`config.mk`:
```
export PLATFORM = ihp-sg13g2
export DESIGN_NAME = branch_predictor
export DESIGN_NICKNAME = d
export VERILOG_FILES = /design/src/rtl/branch_predictor.sv
export SDC_FILE = /design/constraint.sdc
export NUM_CORES = 2
export LEC_CHECK = 0
export ABC_CLOCK_PERIOD_IN_PS = 2960
export BUFFER_PORTS_ARGS = -buffer_cell sg13g2_buf_2
export CORE_ASPECT_RATIO = 0.75
export CORE_MARGIN = 25
export CORE_UTILIZATION = 62
export CTS_CLUSTER_DIAMETER = 150
export DETAILED_ROUTE_END_ITERATION = 6
export GPL_ROUTABILITY_DRIVEN = 1
export HOLD_SLACK_MARGIN = 0.05
export PLACE_DENSITY = 0.9
export SETUP_SLACK_MARGIN = 0.15
export SYNTH_ARGS = -nofsm -noshare
export SYNTH_HDL_FRONTEND = slang
export SYNTH_SLANG_ARGS = --single-unit
```
`constraint.sdc`:
```
create_clock -name clk -period 2.96 [get_ports clk]
set_input_delay 0.148 -clock clk [delete_from_list [all_inputs] [get_ports clk]]
set_output_delay 0.148 -clock clk [all_outputs]
set_load 0.01 [all_outputs]
```
`src/rtl/branch_predictor.sv`:
```
// IF-stage branch predictor: direct-mapped BTB with 2-bit saturating counters and combinational lookup.
// Optional performance counters are enabled with `define BP_PERF_CNT_EN.
module branch_predictor #(
    parameter int WIDTH       = 32,
    parameter int BTB_ENTRIES = 16,
    parameter int IDX_W       = $clog2(BTB_ENTRIES)
) (
    input  logic             clk,
    input  logic             rst_n,
    input  logic [WIDTH-1:0] fetch_pc,
    output logic [WIDTH-1:0] branch_predict_pc,
    output logic             branch_taken,
    input  logic             ex_br_valid,
    input  logic [WIDTH-1:0] ex_br_pc,
    input  logic             ex_br_taken,
    input  logic [WIDTH-1:0] ex_br_target,
    input  logic             branch_miss,
`ifdef BP_PERF_CNT_EN
    output logic [WIDTH-1:0] perf_br_cnt,
    output logic [WIDTH-1:0] perf_miss_cnt,
`endif
    input  logic             bp_clear
);

    localparam int TAG_W = WIDTH - IDX_W - 2;

    function automatic logic [1:0] sat_inc(input logic [1:0] c);
        return (c == 2'b11) ? 2'b11 : c + 2'b01;
    endfunction

    function automatic logic [1:0] sat_dec(input logic [1:0] c);
        return (c == 2'b00) ? 2'b00 : c - 2'b01;
    endfunction

    logic [BTB_ENTRIES-1:0] valid_r;
    logic [TAG_W-1:0]       tag_r    [BTB_ENTRIES];
    logic [WIDTH-1:0]       target_r [BTB_ENTRIES];
    logic [1:0]             cnt_r    [BTB_ENTRIES];

    logic [IDX_W-1:0] rd_idx_s;
    logic [TAG_W-1:0] rd_tag_s;
    logic             rd_hit_s;
    logic [IDX_W-1:0] wr_idx_s;
    logic [TAG_W-1:0] wr_tag_s;
    logic             wr_hit_s;

    assign rd_idx_s = fetch_pc[IDX_W+1:2];
    assign rd_tag_s = fetch_pc[WIDTH-1:IDX_W+2];
    assign wr_idx_s = ex_br_pc[IDX_W+1:2];
    assign wr_tag_s = ex_br_pc[WIDTH-1:IDX_W+2];
    assign wr_hit_s = valid_r[wr_idx_s] && (tag_r[wr_idx_s] == wr_tag_s);

    // Zero-latency lookup; reads pre-update state, so a same-cycle write is not bypassed.
    always_comb begin
        rd_hit_s          = 1'b0;
        branch_taken      = 1'b0;
        branch_predict_pc = fetch_pc + {{(WIDTH-3){1'b0}}, 3'b100};
        rd_hit_s          = valid_r[rd_idx_s] && (tag_r[rd_idx_s] == rd_tag_s);
        if (rd_hit_s && cnt_r[rd_idx_s][1]) begin
            branch_taken      = 1'b1;
            branch_predict_pc = target_r[rd_idx_s];
        end else begin
            branch_taken      = 1'b0;
        end
    end

    // Table state: clear beats training; training only touches the indexed entry.
    always_ff @(posedge clk or negedge rst_n) begin
        if (!rst_n) begin
            valid_r <= {BTB_ENTRIES{1'b0}};
            for (int i = 0; i < BTB_ENTRIES; i++) begin
                tag_r[i]    <= {TAG_W{1'b0}};
                target_r[i] <= {WIDTH{1'b0}};
                cnt_r[i]    <= 2'b01;
            end
        end else if (bp_clear) begin
            valid_r <= {BTB_ENTRIES{1'b0}};
            for (int i = 0; i < BTB_ENTRIES; i++) begin
                cnt_r[i] <= 2'b01;
            end
        end else if (ex_br_valid) begin
            if (wr_hit_s) begin
                if (ex_br_taken) begin
                    cnt_r[wr_idx_s]    <= sat_inc(cnt_r[wr_idx_s]);
                    target_r[wr_idx_s] <= ex_br_target;
                end else begin
                    cnt_r[wr_idx_s]    <= sat_dec(cnt_r[wr_idx_s]);
                end
            end else if (ex_br_taken) begin
                valid_r[wr_idx_s]  <= 1'b1;
                tag_r[wr_idx_s]    <= wr_tag_s;
                target_r[wr_idx_s] <= ex_br_target;
                cnt_r[wr_idx_s]    <= 2'b10;
            end
        end
    end

`ifdef BP_PERF_CNT_EN
    // Event counters follow EX resolutions only and ignore bp_clear.
    always_ff @(posedge clk or negedge rst_n) begin
        if (!rst_n) begin
            perf_br_cnt   <= {WIDTH{1'b0}};
            perf_miss_cnt <= {WIDTH{1'b0}};
        end else if (ex_br_valid) begin
            perf_br_cnt <= perf_br_cnt + {{(WIDTH-1){1'b0}}, 1'b1};
            if (branch_miss) begin
                perf_miss_cnt <= perf_miss_cnt + {{(WIDTH-1){1'b0}}, 1'b1};
            end
        end
    end
`else
    logic unused_miss_s;
    assign unused_miss_s = branch_miss;
`endif

endmodule

```
==> results_tabular.tex <==
\begin{tabular}{lr}
\hline
Metric & Value \\
\hline
\multicolumn{2}{l}{\textbf{Synthesis}} \\
Synthesized Nets & 3725 \\
Post-synthesis share of cell area spent on and, or, nand and nor gates & 3.86\% \\
Post-synthesis xor/xnor area fraction & 1.17\% \\
Synthesized area per cell & 25.8 µm² \\
Mapped Area & 0.0934 mm² \\
Synth Register Bits & 976 \\
Main combinational cell family by area after synthesis & multiplexers \\
Top cells by area in the synthesized netlist & sg13g2\_dfrbpq\_1, sg13g2\_mux2\_1, sg13g2\_mux4\_1, sg13g2\_buf\_1, sg13g2\_buf\_8 \\
Multiplexer share of the synthesized area & 35.8\% \\
Main flop type after synthesis & sg13g2\_dfrbpq\_1 \\
Gate count of the mapped netlist & 3623 \\
Proportion of synthesized chip area in sequential cells & 51.2\% \\
Largest area contributor in the synthesized netlist & sg13g2\_dfrbpq\_1 \\
Area share of the largest cell type after synthesis & 51.2\% \\
Cell variety after synth & 33 \\
Number of synthesis warnings & 1 \\
Share of the synthesized area in compound gates (AO/OA/AOI/OAI) & 2.80\% \\
\multicolumn{2}{l}{\textbf{Final layout}} \\
Core utilization of the finished layout & 71.7\% \\
Commonest cells after routing, fill and taps aside & sg13g2\_mux2\_1, sg13g2\_dfrbpq\_1, sg13g2\_buf\_1, sg13g2\_mux4\_1, sg13g2\_buf\_2 \\
Post-route design area & 0.107 mm² \\
Area grow syn2layout & 14.3\% \\
Number of filler instances in the final layout & 5006 \\
Final \#Nets & 4443 \\
Ratio of cells with drive above 1 in the final layout & 12.2\% \\
Number of antenna diodes & 0 \\
Most common cell after layout, fill and taps aside & sg13g2\_mux2\_1 \\
\multicolumn{2}{l}{\textbf{Global route}} \\
Pin count of the biggest net entering global routing & 17 \\
Total congestion overflow & 0 \\
Global-route wire length before repair & 340000 µm \\
Total routing resource utilization after global routing & 15.6\% \\
Number of global-route vias before repair & 37500 \\
Number of antenna violations at the first check in global routing & 0 \\
\multicolumn{2}{l}{\textbf{Timing}} \\
Unrepaired setup endpoints after global routing & yes \\
Pin slew with the least headroom to its limit & 595 ps \\
Clock skew after layout & 15.0 ps \\
Min cycle time layout & 2930 ps \\
Count of final setup violators & 0 \\
Tightest slew margin relative to the limit & 76.3\% \\
Final period util & 98.9\% \\
Highest achievable clock rate & 342 MHz \\
Hold violation total from the final report & 0 \\
Pins over their fanout limit & 1 \\
Final Slew Violations & 0 \\
\multicolumn{2}{l}{\textbf{Setup path}} \\
Data required time of the worst path & 3250 ps \\
Most frequent CP cell & sg13g2\_buf\_1 \\
Max stage delay cell, worst path & sg13g2\_dfrbpq\_2 \\
Category of the worst setup path launch point & flip-flop \\
Setup crit end kind & flip-flop \\
Delay contributed by the slowest stage of the critical path & 200 ps \\
Maximum fanout count along the critical path & 3 \\
Category of the critical setup timing path & reg -> reg \\
Critical Path AT & 3220 ps \\
\multicolumn{2}{l}{\textbf{Power}} \\
Power per Cell Area & 356 mW/mm² \\
Max rail drop VDD & 0.00665 V \\
Static leakage power & 3.69 µW \\
\multicolumn{2}{l}{\textbf{Floorplan}} \\
Initial cell density of the core & 62.8\% \\
Well Taps & 0 \\
\# rows & 88 \\
Area of the die & 0.192 mm² \\
Number of top-level pins & 135 \\
Placeable core area & 0.149 mm² \\
Die height & 386 µm \\
X dimension of the die & 498 µm \\
\multicolumn{2}{l}{\textbf{CTS}} \\
Later-pin clock latency in the skew report & 410 ps \\
Clock tree from TritonCTS & built \\
Clock Sink Count & 976 \\
Clock edge transition at the registers on the reported setup and hold paths & 30 ps \\
H-tree depth & 5 \\
Cell at the root of the clock tree & sg13g2\_buf\_16 \\
Longest Clk Path Bufs & 4 \\
Clock buffers created by TritonCTS & 171 \\
\multicolumn{2}{l}{\textbf{Routing}} \\
Metal3 layer wire length in the routed design & 106000 µm \\
Wire length the detailed router placed on Metal2 & 110000 µm \\
Metal4 routed WL & 24400 µm \\
Antenna-violating nets left & 0 \\
Total wire length & 243000 µm \\
Detailed-route vias per instance & 8.73 \\
DRC & 0 \\
Starting DRC count in detailed routing & 3707 \\
Drt wl/cell & 55.9 µm \\
1st-pass router iterations & 7 \\
Number of vias after detailed routing & 37900 \\
\multicolumn{2}{l}{\textbf{Outcome}} \\
Run status & complete, but fails checks \\
Violations in the final reports & max-fanout violations \\
\multicolumn{2}{l}{\textbf{Worst hold path}} \\
Hold/Removal Path Class & in -> reg \\
\multicolumn{2}{l}{\textbf{Placed design}} \\
Dpl hpwl & 156000 µm \\
Count of input and output buffers & 131 \\
Routability-driven placement congestion ratio & 0.542 \\
Instance area at placement & 0.0973 mm² \\
\multicolumn{2}{l}{\textbf{Job}} \\
Max cap viols & 0 \\
\hline
\end{tabular}
==> layout make-up <==
cell class,instances,area (µm²),share of cell area (%)
flip-flops and latches,976,47800,44.8
multi-input cells,2161,40800,38.2
repair buffers,977,9770,9.16
clock buffers,177,8030,7.52
inverters,54,296,0.277
==> flip-flops by register name, summed over array words and instances, names as in the netlist <==
register and count:
target_r 512, tag_r 416, valid_r 16, cnt_r 32
==> worst paths after layout <==
check                                  startpoint                         to  slack [ps]  cells past startpoint
max in group asynchronous                   rst_n  target_r[358]$_DFFE_PN0P_        1390                      6
setup reg to reg           tag_r[312]$_DFFE_PN0P_     tag_r[312]$_DFFE_PN0P_          30                     36
setup / recovery           tag_r[312]$_DFFE_PN0P_     tag_r[312]$_DFFE_PN0P_          30                     36
min in group asynchronous                   rst_n  target_r[263]$_DFFE_PN0P_         530                      3
hold / removal                       ex_br_pc[23]      tag_r[95]$_DFFE_PN0P_         130                      3
hold reg to reg            valid_r[9]$_DFFE_PN0P_     valid_r[9]$_DFFE_PN0P_         300                      2
==> stage by stage <==
step | cells | power (µW) | setup TNS, ps | hold slack, ps | setup WS, ps
after floorplan | 3623 | 23200 | 0 | 245 | 841
after global placement | 4071 | 24300 | 0 | 291 | 56.2
after detailed placement | 4071 | 24500 | 0 | 291 | 5.26
after CTS | 4301 | 37400 | 0 | 59.0 | 165
after global routing | 4345 | 38500 | -68.5 | 84.6 | -68.5
final | 4345 | 38000 | 0 | 131 | 32.5
==> synthesized netlist by cell type (45+ instances only) <==
cell                n
sg13g2_mux2_1    1036
sg13g2_dfrbpq_1   976
sg13g2_mux4_1     384
sg13g2_buf_1      277
sg13g2_o21ai_1    117
sg13g2_a21oi_1     80
sg13g2_nand2_1     69
sg13g2_nor2_1      67
sg13g2_nand3_1     64
sg13g2_buf_8       59
sg13g2_xnor2_1     59
sg13g2_inv_1       53
sg13g2_buf_4       51
sg13g2_nand4_1     50
sg13g2_buf_2       45
==> worst max-delay path, delay by kind of cell, from the launching register on <==
family / cells / cell delay [ps]
buffers and inverters: 35 / 2520
flip-flops: 1 / 200
multiplexers: 1 / 100
==> cell families after synthesis <==
| logic type | count (synthesis) |
|---|---|
| xor+xnor | 75 |
| buf+inv | 486 |
| compound gates | 266 |
| simple gates | 400 |
| flops | 976 |
| mux | 1420 |
==> where the power goes <==
part / switching, µW / internal (µW) / total [µW]
combinational: 1730 / 2160 / 3890
sequential: 902 / 20100 / 21000
clock: 4420 / 8700 / 13100
==> what timing repair did <==
item                                   CTS  global route
pin swaps                                5             9
hold buffers                            46             0
setup buffers                            7            44
gates resized for setup                 10            37
endpoints found under the hold margin  186             0
setup endpoints to repair               30            33
==> per-layer routing <==
layer,vias to the layer above,global-route usage (%),share of wire [%]
Metal5,-,0.223,0.65
Metal3,2780,24.5,44
Metal1,16100,-,-
Metal2,18900,36.3,45
Metal4,153,2.63,10
No activity file was read; power rests on OpenSTA's default activity.
